<file path="config.mk">
export PLATFORM = asap7
export DESIGN_NAME = floating_point_divider_seq
export DESIGN_NICKNAME = d
export VERILOG_FILES = /design/src/rtl/floating_point_divider_seq.sv
export SDC_FILE = /design/constraint.sdc
export NUM_CORES = 1
export LEC_CHECK = 0
export ABC_AREA = 0
export BUFFER_PORTS_ARGS = -buffer_cell BUFx4_ASAP7_75t_R
export CAP_MARGIN = 10
export CORE_MARGIN = 1
export CORE_UTILIZATION = 55
export CORNER = TC
export DETAILED_ROUTE_END_ITERATION = 10
export PLACE_DENSITY = 0.79
export SYNTH_ARGS = -nofsm -noshare
export SYNTH_HDL_FRONTEND = slang
export SYNTH_SLANG_ARGS = --single-unit
</file>
<file path="constraint.sdc">
# times in ps, capacitances in fF
create_clock -name clk -period 780 [get_ports clk]
set_input_delay 156 -clock clk [delete_from_list [all_inputs] [get_ports clk]]
set_output_delay 156 -clock clk [all_outputs]
set_load 0.5 [all_outputs]
</file>
<file path="src/rtl/floating_point_divider_seq.sv">
// Sequential restoring floating-point divider, one quotient bit per cycle.
// Define FP_DIV_EARLY_EXIT_EN to finish early on an exact zero remainder.
module result_rounder #(
    parameter int MANTISSA_WIDTH   = 23,
    parameter int ROUND_TO_NEAREST = 1
) (
    input  logic [MANTISSA_WIDTH-1:0] i_mant,
    input  logic                      i_guard,
    input  logic                      i_sticky,
    output logic [MANTISSA_WIDTH-1:0] o_mant,
    output logic                      o_carry
);
    logic w_inc;

    // Ties go to the even mantissa
    assign w_inc = (ROUND_TO_NEAREST != 0) && i_guard && (i_sticky || i_mant[0]);
    assign {o_carry, o_mant} = {1'b0, i_mant} + {{MANTISSA_WIDTH{1'b0}}, w_inc};
endmodule

module floating_point_divider_seq #(
    parameter int EXPONENT_WIDTH   = 8,
    parameter int MANTISSA_WIDTH   = 23,
    parameter int ROUND_TO_NEAREST = 1,
    parameter int ROUNDING_BITS    = 3
) (
    input  logic                                   clk,
    input  logic                                   rst_n,
    input  logic                                   in_valid,
    output logic                                   in_ready,
    input  logic [EXPONENT_WIDTH+MANTISSA_WIDTH:0] a,
    input  logic [EXPONENT_WIDTH+MANTISSA_WIDTH:0] b,
    output logic                                   out_valid,
    input  logic                                   out_ready,
    output logic [EXPONENT_WIDTH+MANTISSA_WIDTH:0] out,
    output logic                                   underflow_flag,
    output logic                                   overflow_flag,
    output logic                                   invalid_operation_flag,
    output logic                                   divide_by_zero_flag
);
    localparam int EW  = EXPONENT_WIDTH;
    localparam int MW  = MANTISSA_WIDTH;
    localparam int W   = EW + MW + 1;
    localparam int TRB = ROUNDING_BITS * ROUND_TO_NEAREST;
    localparam int Q   = MW + TRB + 2;
    localparam int CW  = $clog2(Q + 1);
    localparam int XW  = EW + 2;
    localparam logic signed [XW-1:0] BIAS    = XW'((1 << (EW - 1)) - 1);
    localparam logic signed [XW-1:0] EXP_MAX = XW'((1 << EW) - 1);
    localparam logic [Q-2:0]  LOW_MASK = (Q-1)'((1 << TRB) - 1);
    localparam logic [MW-1:0] QNAN_M   = (EW == 4 && MW == 3) ?
        {MW{1'b1}} : {1'b1, {(MW-1){1'b0}}};

    typedef enum logic [1:0] {S_IDLE, S_DIVIDE, S_NORM, S_DONE} state_t;

    state_t                r_state, w_next;
    logic [CW-1:0]         r_cnt;
    logic [MW+1:0]         r_rem;
    logic [MW:0]           r_div;
    logic [Q-1:0]          r_quo;
    logic signed [XW-1:0]  r_exp;
    logic                  r_sign;
    logic [W-1:0]          r_out;
    logic                  r_uf, r_of, r_inv, r_dbz;

    // Operand classification
    logic w_zero_a, w_zero_b, w_inf_a, w_inf_b, w_nan_a, w_nan_b;
    logic w_snan_a, w_snan_b, w_special, w_sign;
    logic [W-1:0] w_sp_out;
    logic w_sp_inv, w_sp_dbz;

    assign w_sign   = a[W-1] ^ b[W-1];
    assign w_zero_a = (a[W-2:MW] == '0);
    assign w_zero_b = (b[W-2:MW] == '0);
    assign w_inf_a  = (a[W-2:MW] == '1) && (a[MW-1:0] == '0);
    assign w_inf_b  = (b[W-2:MW] == '1) && (b[MW-1:0] == '0);
    assign w_nan_a  = (a[W-2:MW] == '1) && (a[MW-1:0] != '0);
    assign w_nan_b  = (b[W-2:MW] == '1) && (b[MW-1:0] != '0);
    assign w_snan_a = w_nan_a && !a[MW-1];
    assign w_snan_b = w_nan_b && !b[MW-1];
    assign w_special = w_zero_a || w_zero_b || w_inf_a || w_inf_b || w_nan_a || w_nan_b;

    always_comb begin
        w_sp_out = {w_sign, {EW{1'b1}}, {MW{1'b0}}};
        w_sp_inv = 1'b0;
        w_sp_dbz = 1'b0;
        if (w_nan_a || w_nan_b) begin
            w_sp_out = {1'b1, {EW{1'b1}}, QNAN_M};
            w_sp_inv = w_snan_a || w_snan_b;
        end else if ((w_zero_a && w_zero_b) || (w_inf_a && w_inf_b)) begin
            w_sp_out = {1'b1, {EW{1'b1}}, QNAN_M};
            w_sp_inv = 1'b1;
        end else if (w_zero_b) begin
            w_sp_dbz = 1'b1;
        end else if (!w_inf_a) begin
            w_sp_out = {w_sign, {(W-1){1'b0}}};
        end
    end

    // One restoring step
    logic [MW+2:0] w_diff;
    logic          w_ge;
    logic [MW:0]   w_rem_sel;
    logic [Q-1:0]  w_quo_nxt;

    assign w_diff    = {1'b0, r_rem} - {2'b00, r_div};
    assign w_ge      = !w_diff[MW+2];
    assign w_rem_sel = w_ge ? w_diff[MW:0] : r_rem[MW:0];
    assign w_quo_nxt = {r_quo[Q-2:0], w_ge};

    // Normalization and rounding
    logic [Q-2:0]         w_qn;
    logic signed [XW-1:0] w_exp_n, w_exp_r;
    logic [MW-1:0]        w_rmant;
    logic                 w_carry, w_sticky;

    assign w_qn     = r_quo[Q-1] ? r_quo[Q-2:0] : {r_quo[Q-3:0], 1'b0};
    assign w_exp_n  = r_exp - {{(XW-1){1'b0}}, ~r_quo[Q-1]};
    assign w_sticky = ((w_qn & LOW_MASK) != '0) || (r_rem != '0);
    assign w_exp_r  = w_exp_n + {{(XW-1){1'b0}}, w_carry};

    result_rounder #(
        .MANTISSA_WIDTH  (MW),
        .ROUND_TO_NEAREST(ROUND_TO_NEAREST)
    ) u_rounder (
        .i_mant  (w_qn[Q-2:TRB+1]),
        .i_guard (w_qn[TRB]),
        .i_sticky(w_sticky),
        .o_mant  (w_rmant),
        .o_carry (w_carry)
    );

    always_ff @(posedge clk or negedge rst_n) begin
        if (!rst_n) r_state <= S_IDLE;
        else        r_state <= w_next;
    end

    always_comb begin
        w_next = r_state;
        unique case (r_state)
            S_IDLE:   if (in_valid) w_next = w_special ? S_DONE : S_DIVIDE;
            S_DIVIDE: if (r_cnt == '0) w_next = S_NORM;
            S_NORM:   w_next = S_DONE;
            S_DONE:   if (out_ready) w_next = S_IDLE;
            default:  w_next = S_IDLE;
        endcase
    end

    always_comb begin
        in_ready  = (r_state == S_IDLE);
        out_valid = (r_state == S_DONE);
    end

    always_ff @(posedge clk or negedge rst_n) begin
        if (!rst_n) begin
            r_cnt  <= '0;
            r_rem  <= '0;
            r_div  <= '0;
            r_quo  <= '0;
            r_exp  <= '0;
            r_sign <= 1'b0;
            r_out  <= '0;
            r_uf   <= 1'b0;
            r_of   <= 1'b0;
            r_inv  <= 1'b0;
            r_dbz  <= 1'b0;
        end else begin
            unique case (r_state)
                S_IDLE: if (in_valid) begin
                    r_sign <= w_sign;
                    r_div  <= {1'b1, b[MW-1:0]};
                    r_rem  <= {2'b01, a[MW-1:0]};
                    r_quo  <= '0;
                    r_cnt  <= CW'(Q);
                    r_exp  <= $signed({2'b00, a[W-2:MW]})
                            - $signed({2'b00, b[W-2:MW]}) + BIAS;
                    r_uf   <= 1'b0;
                    r_of   <= 1'b0;
                    r_inv  <= w_special && w_sp_inv;
                    r_dbz  <= w_special && w_sp_dbz;
                    if (w_special) r_out <= w_sp_out;
                end
                S_DIVIDE: if (r_cnt != '0) begin
                    r_rem <= {w_rem_sel, 1'b0};
                    r_quo <= w_quo_nxt;
                    r_cnt <= r_cnt - 1'b1;
`ifdef FP_DIV_EARLY_EXIT_EN
                    if (w_ge && (w_rem_sel == '0)) begin
                        r_quo <= w_quo_nxt << (r_cnt - 1'b1);
                        r_cnt <= '0;
                    end
`endif
                end
                S_NORM: begin
                    if (w_exp_r <= 0) begin
                        r_out <= {r_sign, {(W-1){1'b0}}};
                        r_uf  <= 1'b1;
                    end else if (w_exp_r >= EXP_MAX) begin
                        r_out <= {r_sign, {EW{1'b1}}, {MW{1'b0}}};
                        r_of  <= 1'b1;
                    end else begin
                        r_out <= {r_sign, w_exp_r[EW-1:0], w_rmant};
                    end
                end
                default: ;
            endcase
        end
    end

    assign out                    = r_out;
    assign underflow_flag         = r_uf;
    assign overflow_flag          = r_of;
    assign invalid_operation_flag = r_inv;
    assign divide_by_zero_flag    = r_dbz;
endmodule

</file>
==> results.txt, run 1 <==
----------------------------------------------------
[Outcome]
  Result of the run ... finished clean

[Critical path]
  Category of the critical setup timing path ... flop to flop
  Critical path data required time ... 854 ps
  Worst path max stage delay ... 113 ps
  Type of origin of the critical path ... flop
  Worst Path Max Fanout ... 39
  Crit path launch ... r_quo[27]
  Terminus of the critical flop-to-flop path ... out[22]
  Startpoint of the most critical register-to-register path ... r_quo[27]
  Slack of the worst reg-to-reg path ... 38 ps
  CP endpoint ... out[22]
  Type of element capturing the critical path ... flop
  Critical Path AT ... 817 ps
  Series of cell instances along the critical path ... INVx5 -> AOI211x1 -> AND4x2 -> NAND2x1 -> XNOR2x2 -> NOR2x1 -> FAx1 -> AO21x1 -> AO21x1 -> XNOR2x2 -> OR3x1 -> INVx1 -> AND5x1 -> AOI21x1 -> NAND3x1 -> OAI21x1 -> OA21x2
  R2r worst-path depth ... 17
  Critical-path cell with the highest stage delay ... DFFASRHQNx1_ASAP7_75t_R

[Clock tree]
  Count of cells resized by post-cts repair ... 0
  Level count of the clock H-tree ... 4
  Clock Latency Late Sink ... 84 ps
  Clock buffers created by TritonCTS ... 17
  Register clock-pin slew on the reported worst setup and hold paths ... 15 ps
  Number of buffers added to fix hold violations after cts ... 0
  Library cell used as clock root buffer ... BUFx4_ASAP7_75t_R
  Clock tree from TritonCTS ... done
  Max Buffers Root-to-Sink ... 2
  Count of buffers added by post-CTS timing repair for setup ... 0
  Sinks on Clock Net ... around 130

[Route]
  Detailed-route wire length ... 2.93 mm
  M4 routed wirelength ... 331 um
  Wl on M2 ... 1.05 mm
  Highest signal layer in the routed design ... M5
  Detailed-route wire length per cell ... ~2.2 um
  Detailed-route vias per instance ... 7.63
  M3 Wirelength ... around 1.5 mm
  Starting DRC count in detailed routing ... 308
  Number of iterations in the first detailed-routing pass ... 4
  Total vias in the final route ... about 10,000
  Antenna-violating nets left ... 0
  Post-route DRC ... 0

[Placement]
  Detailed Place HPWL ... 2.17 mm
  Worst setup timing slack at the placement stage ... between 50 and 60 ps
  Port Buf Inserts ... around 110
  Placer's final routability congestion estimate ... 0.584

[STA]
  Max Slew Vio Count ... 0
  Post-Route Hold Slack ... between 50 and 60 ps
  Upper clock frequency limit ... 1.35 GHz
  Maximum clock skew at final layout ... 5.57 ps
  RSZ-0062 raised after global routing ... false
  Final period util ... 0.951
  Worst-Margin Slew ... roughly 300 ps
  Setup TNS after final layout ... 0 ps
  Min Tclk post-route ... around 740 ps
  Final count of hold timing violations ... 0
  Setup violations, final ... 0
  Post-layout worst setup margin ... approximately 38 ps
  Worst rel slew slack ... 0.0690

[Synthesis]
  Share of flip-flops with an asynchronous set or reset ... 1.00
  Ranking of synthesized cells by instance count ... DFFASRHQNx1_ASAP7_75t_R, INVx1_ASAP7_75t_R, AND2x2_ASAP7_75t_R, AO21x1_ASAP7_75t_R, XNOR2x2_ASAP7_75t_R
  Synthesized netlist cell count ... 1,017
  Sequential area share after synthesis ... 0.353
  Post-Syn Area ... 141 um2
  Number of synthesized register bits ... about 130
  Count leader, synth ... DFFASRHQNx1_ASAP7_75t_R
  Synth area leader ... DFFASRHQNx1_ASAP7_75t_R
  Share of the synthesized area in the top cell type ... 0.353
  Most used DFF post-synth ... DFFASRHQNx1_ASAP7_75t_R
  Top post-synthesis cells by area ... DFFASRHQNx1_ASAP7_75t_R, XNOR2x2_ASAP7_75t_R, AND2x2_ASAP7_75t_R, AO21x1_ASAP7_75t_R, INVx1_ASAP7_75t_R
  Post-Synthesis Mean Instance Area ... 0.139 um2
  Yosys synthesis warning count ... 1
  Number of distinct standard cells referenced by the synthesized netlist ... 50

[Global routing]
  Aggregate global-route resource usage ... 0.110
  Total global routing overflow ... 0
  Pin count of the biggest net entering global routing ... between 100 and 150
  Wire length of the first global-routing pass ... 4.67 mm
  Via count of the first global-routing pass ... 9,378

[Hold path]
  Startpoint of the worst hold path ... out[14]
  Class of the worst hold path ... flop to flop

[Floorplanning]
  Number of rows in the core area ... 58
  Initial core utilization ... 0.565
  Die area ... about 320 um2
  Area inside the core boundary ... 249 um2
  Horizontal extent of the die ... 18.0 um
  Vertical die dimension ... about 18 um
  Number of top-level pins ... 106

[Pwr]
  Power per standard cell area ... about 10,000 nW/um2
  Leakage component of the power ... 117 nW
  Overall power of the completed layout ... 1.65 mW
  Maximum vdd drop ... 3280 uV

[Layout]
  Fraction of layout instances using a drive strength above 1 ... 0.344
  Count of fill cells added during filler insertion ... 1,357
  Number of nets in the layout ... 1,295
  Antenna cells ... 0
  Synthesis-to-finish area growth ... 14.0%

[Job]
  Max-cap violations ... 0

----------------------------------------------------
## cell usage in the layout, fill, tap and decap left out, types with 18 or more instances in the layout
| master | n |
|---|---|
| OAI21x1_ASAP7_75t_R | 38 |
| AO32x1_ASAP7_75t_R | 24 |
| NAND2x1_ASAP7_75t_R | 39 |
| OR2x2_ASAP7_75t_R | 18 |
| XNOR2x2_ASAP7_75t_R | 70 |
| BUFx10_ASAP7_75t_R | 19 |
| BUFx4_ASAP7_75t_R | 106 |
| XOR2x2_ASAP7_75t_R | 21 |
| AO221x1_ASAP7_75t_R | 24 |
| OA21x2_ASAP7_75t_R | 23 |
| AND2x2_ASAP7_75t_R | 92 |
| NOR2x1_ASAP7_75t_R | 39 |
| AND3x1_ASAP7_75t_R | 26 |
| DFFASRHQNx1_ASAP7_75t_R | 131 |
| OR3x1_ASAP7_75t_R | 56 |
| AO21x1_ASAP7_75t_R | 85 |
| TIEHIx1_ASAP7_75t_R | 131 |
| INVx1_ASAP7_75t_R | 112 |
## metal layers
| layer | global-route usage | vias up |
|---|---|---|
| M1 | - | 3784 |
| M2 | 0.261 | 5685 |
| M3 | 0.227 | 732 |
| M4 | 0.0278 | 71 |
| M5 | 0.0229 | 0 |
| M6 | 0 | 0 |
| M7 | 0 | - |
## worst min-delay path by stage
stage / end / slack, ps / depth (start not counted)
6_report: out[14] / 57 / 1
2_1_floorplan: out[11] / 55 / 1
3_3_place_gp: out[5] / 57 / 1
3_5_place_dp: out[14] / 57 / 1
5_1_grt: out[14] / 57 / 1
4_1_cts: out[14] / 57 / 1
## sequential cells by signal, indices dropped and copies added (netlist names)
register / flops
r_rem: 25
divide_by_zero_flag: 1
overflow_flag: 1
out: 32
r_div: 24
invalid_operation_flag: 1
r_quo: 28
r_sign: 1
r_cnt: 5
r_exp: 10
r_state: 2
underflow_flag: 1
## worst max-delay path, delay by kind of cell, from the launching register on
family	cells	cell delay, ps
and+or+nand+nor	6	242
adders and majority gates	1	51
AOI/OAI and AO/OA	6	177
buffers and inverters	2	65
xor gates and xnor gates	2	79
DFF	1	113
## area by class of cell
| class | instances | area [um2] | share of cell area |
|---|---|---|---|
| multi-input cells | 713 | 80.6 | 0.502 |
| flip-flops and latches | 131 | 49.7 | 0.309 |
| repair buffers | 110 | 11.3 | 0.0702 |
| tie cells | 131 | 5.73 | 0.0357 |
| inverters | 113 | 5.00 | 0.0311 |
| clock buffers | 25 | 4.34 | 0.0271 |
| well taps | 116 | 3.38 | 0.0211 |
| clock inverters | 7 | 0.554 | 0.00345 |
## power by group
part	switching (mW)	leakage (nW)	internal (mW)
logic	0.440	88.7	0.569
clock network	0.0821	6.91	0.115
registers	0.131	21.4	0.312
## stage by stage
stage / instances / instance area, um2 / util
floorplan: 1147 / 147 / -
global placement: 1314 / 156 / 0.624
detailed placement: 1314 / 156 / 0.624
CTS: 1346 / 161 / 0.644
global route: 1346 / 161 / 0.644
finish: 1346 / 161 / 0.644
## cell families (layout without fill, tap and decap cells)
logic type,count (synthesis),in the layout,synth area share
buffers and inverters,172,255,0.0748
adder cells (fa/ha/maj),26,26,0.0294
AND/OR/NAND/NOR,326,326,0.212
AO/OA/AOI/OAI,268,268,0.225
XOR/XNOR,93,93,0.106
other,1,131,0.000311
flip-flops,131,131,0.353
Power figures use the tool's default switching activity.
==> run 2, diff against run 1 <==
--- a/config.mk
+++ b/config.mk
@@ -8,11 +8,12 @@
 export ABC_AREA = 0
 export BUFFER_PORTS_ARGS = -buffer_cell BUFx4_ASAP7_75t_R
 export CAP_MARGIN = 10
-export CORE_MARGIN = 1
 export CORE_UTILIZATION = 55
 export CORNER = TC
 export DETAILED_ROUTE_END_ITERATION = 10
-export PLACE_DENSITY = 0.79
+export PLACE_DENSITY = 0.78
 export SYNTH_ARGS = -nofsm -noshare
 export SYNTH_HDL_FRONTEND = slang
+export SYNTH_HIERARCHICAL = 1
+export SYNTH_MINIMUM_KEEP_SIZE = 0
 export SYNTH_SLANG_ARGS = --single-unit
==> run 2 against run 1 <==
The run now ends with slew limit unresolved. Die area rose by 3.5%. Sequential power fell by 1%. Highest routed layer unchanged. Synthesized area rose by 4.0%. Non-clock buffer count rose by 11. Clock-buffer cell count fell by 8. Critical endpoint is now underflow_flag.
==> results.txt, run 2 <==
----------------------------------------------------
[Pwr]
  Design internal power ... 1.03 mW
  Clock share of power ... 0.110
  Register share of total power ... 0.243
  Maximum vdd drop ... 3810 uV
  Overall power of the completed layout ... 1.80 mW
  Leakage component of the power ... 123 nW
  Share of total power consumed by net switching ... 0.430
  Combinational group share of total power ... 0.647
  Power per standard cell area ... 10,600 nW/um2
  Net switching power of the design ... 0.774 mW

[Global routing]
  Pin count of the biggest net entering global routing ... 96
  Aggregate global-route resource usage ... 0.111
  Via count of the first global-routing pass ... 10,003
  Total global routing overflow ... 0
  Wire length of the first global-routing pass ... 4.97 mm

[STA]
  Worst rel slew slack ... -0.0883
  Max Slew Vio Count ... 28
  Worst-Margin Slew ... roughly 350 ps
  Upper clock frequency limit ... approximately 1.3 GHz
  Post-layout worst setup margin ... 18.6 ps
  Min Tclk post-route ... 761 ps
  Final period util ... 0.976
  Final count of hold timing violations ... 0
  Setup violations, final ... 0
  RSZ-0062 raised after global routing ... false
  Setup TNS after final layout ... 0 ps
  Maximum clock skew at final layout ... 8.02 ps

[Clock tree]
  Library cell used as clock root buffer ... BUFx4_ASAP7_75t_R
  Register clock-pin slew on the reported worst setup and hold paths ... 16 ps
  Count of cells resized by post-cts repair ... 0
  Max Buffers Root-to-Sink ... 2
  Level count of the clock H-tree ... 4
  Count of buffers added by post-CTS timing repair for setup ... 0
  Number of buffers added to fix hold violations after cts ... 0
  Clock Latency Late Sink ... 87 ps
  Clock buffers created by TritonCTS ... 17
  Sinks on Clock Net ... 131
  Clock tree from TritonCTS ... done

[Hold path]
  Class of the worst hold path ... flop to flop

[Floorplanning]
  Number of top-level pins ... 106
  Die area ... 335 um2
  Horizontal extent of the die ... 18.3 um
  Area inside the core boundary ... 263 um2
  Initial core utilization ... 0.556
  Vertical die dimension ... around 18 um
  Number of rows in the core area ... 60

[Synthesis]
  Synthesized netlist cell count ... between 1,000 and 1,500
  Ranking of synthesized cells by instance count ... DFFASRHQNx1_ASAP7_75t_R, INVx1_ASAP7_75t_R, AND2x2_ASAP7_75t_R, XNOR2x2_ASAP7_75t_R, AO21x1_ASAP7_75t_R
  Post-Syn Area ... 146 um2
  Synth area leader ... DFFASRHQNx1_ASAP7_75t_R
  Top post-synthesis cells by area ... DFFASRHQNx1_ASAP7_75t_R, XNOR2x2_ASAP7_75t_R, AND2x2_ASAP7_75t_R, AO21x1_ASAP7_75t_R, NAND2x1_ASAP7_75t_R
  Sequential area share after synthesis ... 0.339
  Yosys synthesis warning count ... 33
  Number of synthesized register bits ... around 130
  Count leader, synth ... DFFASRHQNx1_ASAP7_75t_R
  Post-Synthesis Mean Instance Area ... 0.137 um2
  Share of flip-flops with an asynchronous set or reset ... 1.00
  Most used DFF post-synth ... DFFASRHQNx1_ASAP7_75t_R
  Number of distinct standard cells referenced by the synthesized netlist ... 50
  Share of the synthesized area in the top cell type ... 0.339

[Layout]
  Number of nets in the layout ... roughly 1,400
  Core occupancy in the finished layout ... 0.645
  Commonest cells after routing, fill and taps aside ... DFFASRHQNx1_ASAP7_75t_R, TIEHIx1_ASAP7_75t_R, INVx1_ASAP7_75t_R, BUFx4_ASAP7_75t_R, AND2x2_ASAP7_75t_R
  Antenna cells ... 0
  Max FFs per register ... 32
  Synthesis-to-finish area growth ... 15.9%
  Fraction of layout instances using a drive strength above 1 ... 0.332
  Filler-free cell count of the finished design ... 1,420

[Critical path]
  Category of the critical setup timing path ... flop to flop
  Worst Path Max Fanout ... 32
  Critical Path AT ... 838 ps
  Type of origin of the critical path ... flop
  Critical-path cell with the highest stage delay ... DFFASRHQNx1_ASAP7_75t_R
  Worst path max stage delay ... between 60 and 70 ps
  Series of cell instances along the critical path ... BUFx6f -> AND2x2 -> AOI21x1 -> AND5x2 -> AND5x1 -> AND5x1 -> XNOR2x2 -> NOR2x1 -> FAx1 -> NAND2x1 -> OR5x1 -> NAND2x1 -> XNOR2x2 -> OR2x2 -> OR5x1 -> AND3x4 -> OA21x2 -> AO221x1
  Critical path data required time ... 857 ps
  Critical path buffer and inverter count ... 1
  Type of element capturing the critical path ... flop
  Cell class contributing the biggest share of worst-path delay ... simple AND/OR/NAND/NOR gates

[Route]
  Starting DRC count in detailed routing ... 347
  Detailed-route wire length per cell ... around 2.2 um
  Post-route DRC ... 0
  Number of iterations in the first detailed-routing pass ... 6
  Detailed-route vias per instance ... 7.80
  Antenna-violating nets left ... 0
  Total vias in the final route ... 11,070
  Detailed-route wire length ... 3.11 mm

[Job]
  Max-cap violations ... 0

[Placement]
  Detailed Place HPWL ... 2.32 mm
  Worst setup timing slack at the placement stage ... 16.1 ps
  Cells after DPL ... approximately 1,400
  Port Buf Inserts ... 105
  Placer's final routability congestion estimate ... roughly 0.6

[Outcome]
  Violations in the final reports ... slew limit
  Result of the run ... finished with violations

----------------------------------------------------
-- run 2: through the flow --
step	hold WS, ps	cell area, um2
after floorplan	54.8	152
after global placement	56.3	163
after detailed placement	56.6	163
after CTS	56.2	169
after global routing	57.6	170
final	56.2	170
-- run 2: final cells by class --
class	instances	area, um2
Fill cell	1407	93.6
Multi-Input combinational cell	763	87.5
Clock inverter	15	2.35
Clock buffer	17	3.37
Tap cell	120	3.50
Inverter	122	5.38
Tie cell	131	5.73
Timing Repair Buffer	121	12.3
Sequential cell	131	49.7
-- run 2: worst reg2reg max path: stages, from the launching register on --
cell and delay, ps:
DFFASRHQNx1_ASAP7_75t_R 68, BUFx6f_ASAP7_75t_R 33, AND2x2_ASAP7_75t_R 32, AOI21x1_ASAP7_75t_R 25
AND5x2_ASAP7_75t_R 48, AND5x1_ASAP7_75t_R 43, AND5x1_ASAP7_75t_R 57, XNOR2x2_ASAP7_75t_R 38
NOR2x1_ASAP7_75t_R 16, FAx1_ASAP7_75t_R 52, NAND2x1_ASAP7_75t_R 27, OR5x1_ASAP7_75t_R 54
NAND2x1_ASAP7_75t_R 17, XNOR2x2_ASAP7_75t_R 44, OR2x2_ASAP7_75t_R 29, OR5x1_ASAP7_75t_R 62
AND3x4_ASAP7_75t_R 48, OA21x2_ASAP7_75t_R 29, AO221x1_ASAP7_75t_R 30
-- run 2: power by group through the flow --
stage / Sequential (mW) / Clock, mW / Combinational, mW
2_1_floorplan: 0.411 / 0 / 1.03
3_3_place_gp: 0.440 / 0 / 1.14
3_5_place_dp: 0.442 / 0 / 1.15
4_1_cts: 0.437 / 0.199 / 1.16
5_1_grt: 0.445 / 0.206 / 1.21
6_report: 0.438 / 0.198 / 1.16
-- run 2: path summary, 6_finish.rpt --
| check | slack [ps] | endpoint | cells after the start | from |
|---|---|---|---|---|
| hold reg to reg | 56 | divide_by_zero_flag | 1 | divide_by_zero_flag |
| setup reg to reg | 19 | underflow_flag | 18 | r_quo[27] |
| max in group asynchronous | 559 | r_rem[16] | 2 | rst_n |
| setup / recovery | 19 | underflow_flag | 18 | r_quo[27] |
| hold / removal | 56 | divide_by_zero_flag | 1 | divide_by_zero_flag |
| min in group asynchronous | 83 | out[6] | 1 | rst_n |
-- run 2: kinds of logic (layout without fill, tap and decap cells) --
| family | count (synthesis) | in the layout | share of synthesized area |
|---|---|---|---|
| fa+ha+maj | 22 | 22 | 0.0222 |
| compound gates | 286 | 286 | 0.233 |
| other cells | 1 | 131 | 0.000299 |
| xor+xnor | 104 | 104 | 0.116 |
| buf+inv | 172 | 275 | 0.0640 |
| simple gates | 350 | 351 | 0.225 |
| flops | 131 | 131 | 0.339 |
-- run 2: metal layers --
layer | part of all wire | wire length (um) | vias to the layer above | track usage
M7 | 0 | 0 | - | 0
M6 | 0 | 0 | 0 | 0
M5 | 0.020 | 63 | 0 | 0.0218
M4 | 0.11 | 351 | 72 | 0.0253
M3 | 0.53 | 1650 | 802 | 0.236
M2 | 0.34 | 1050 | 6124 | 0.259
M1 | - | - | 4072 | -
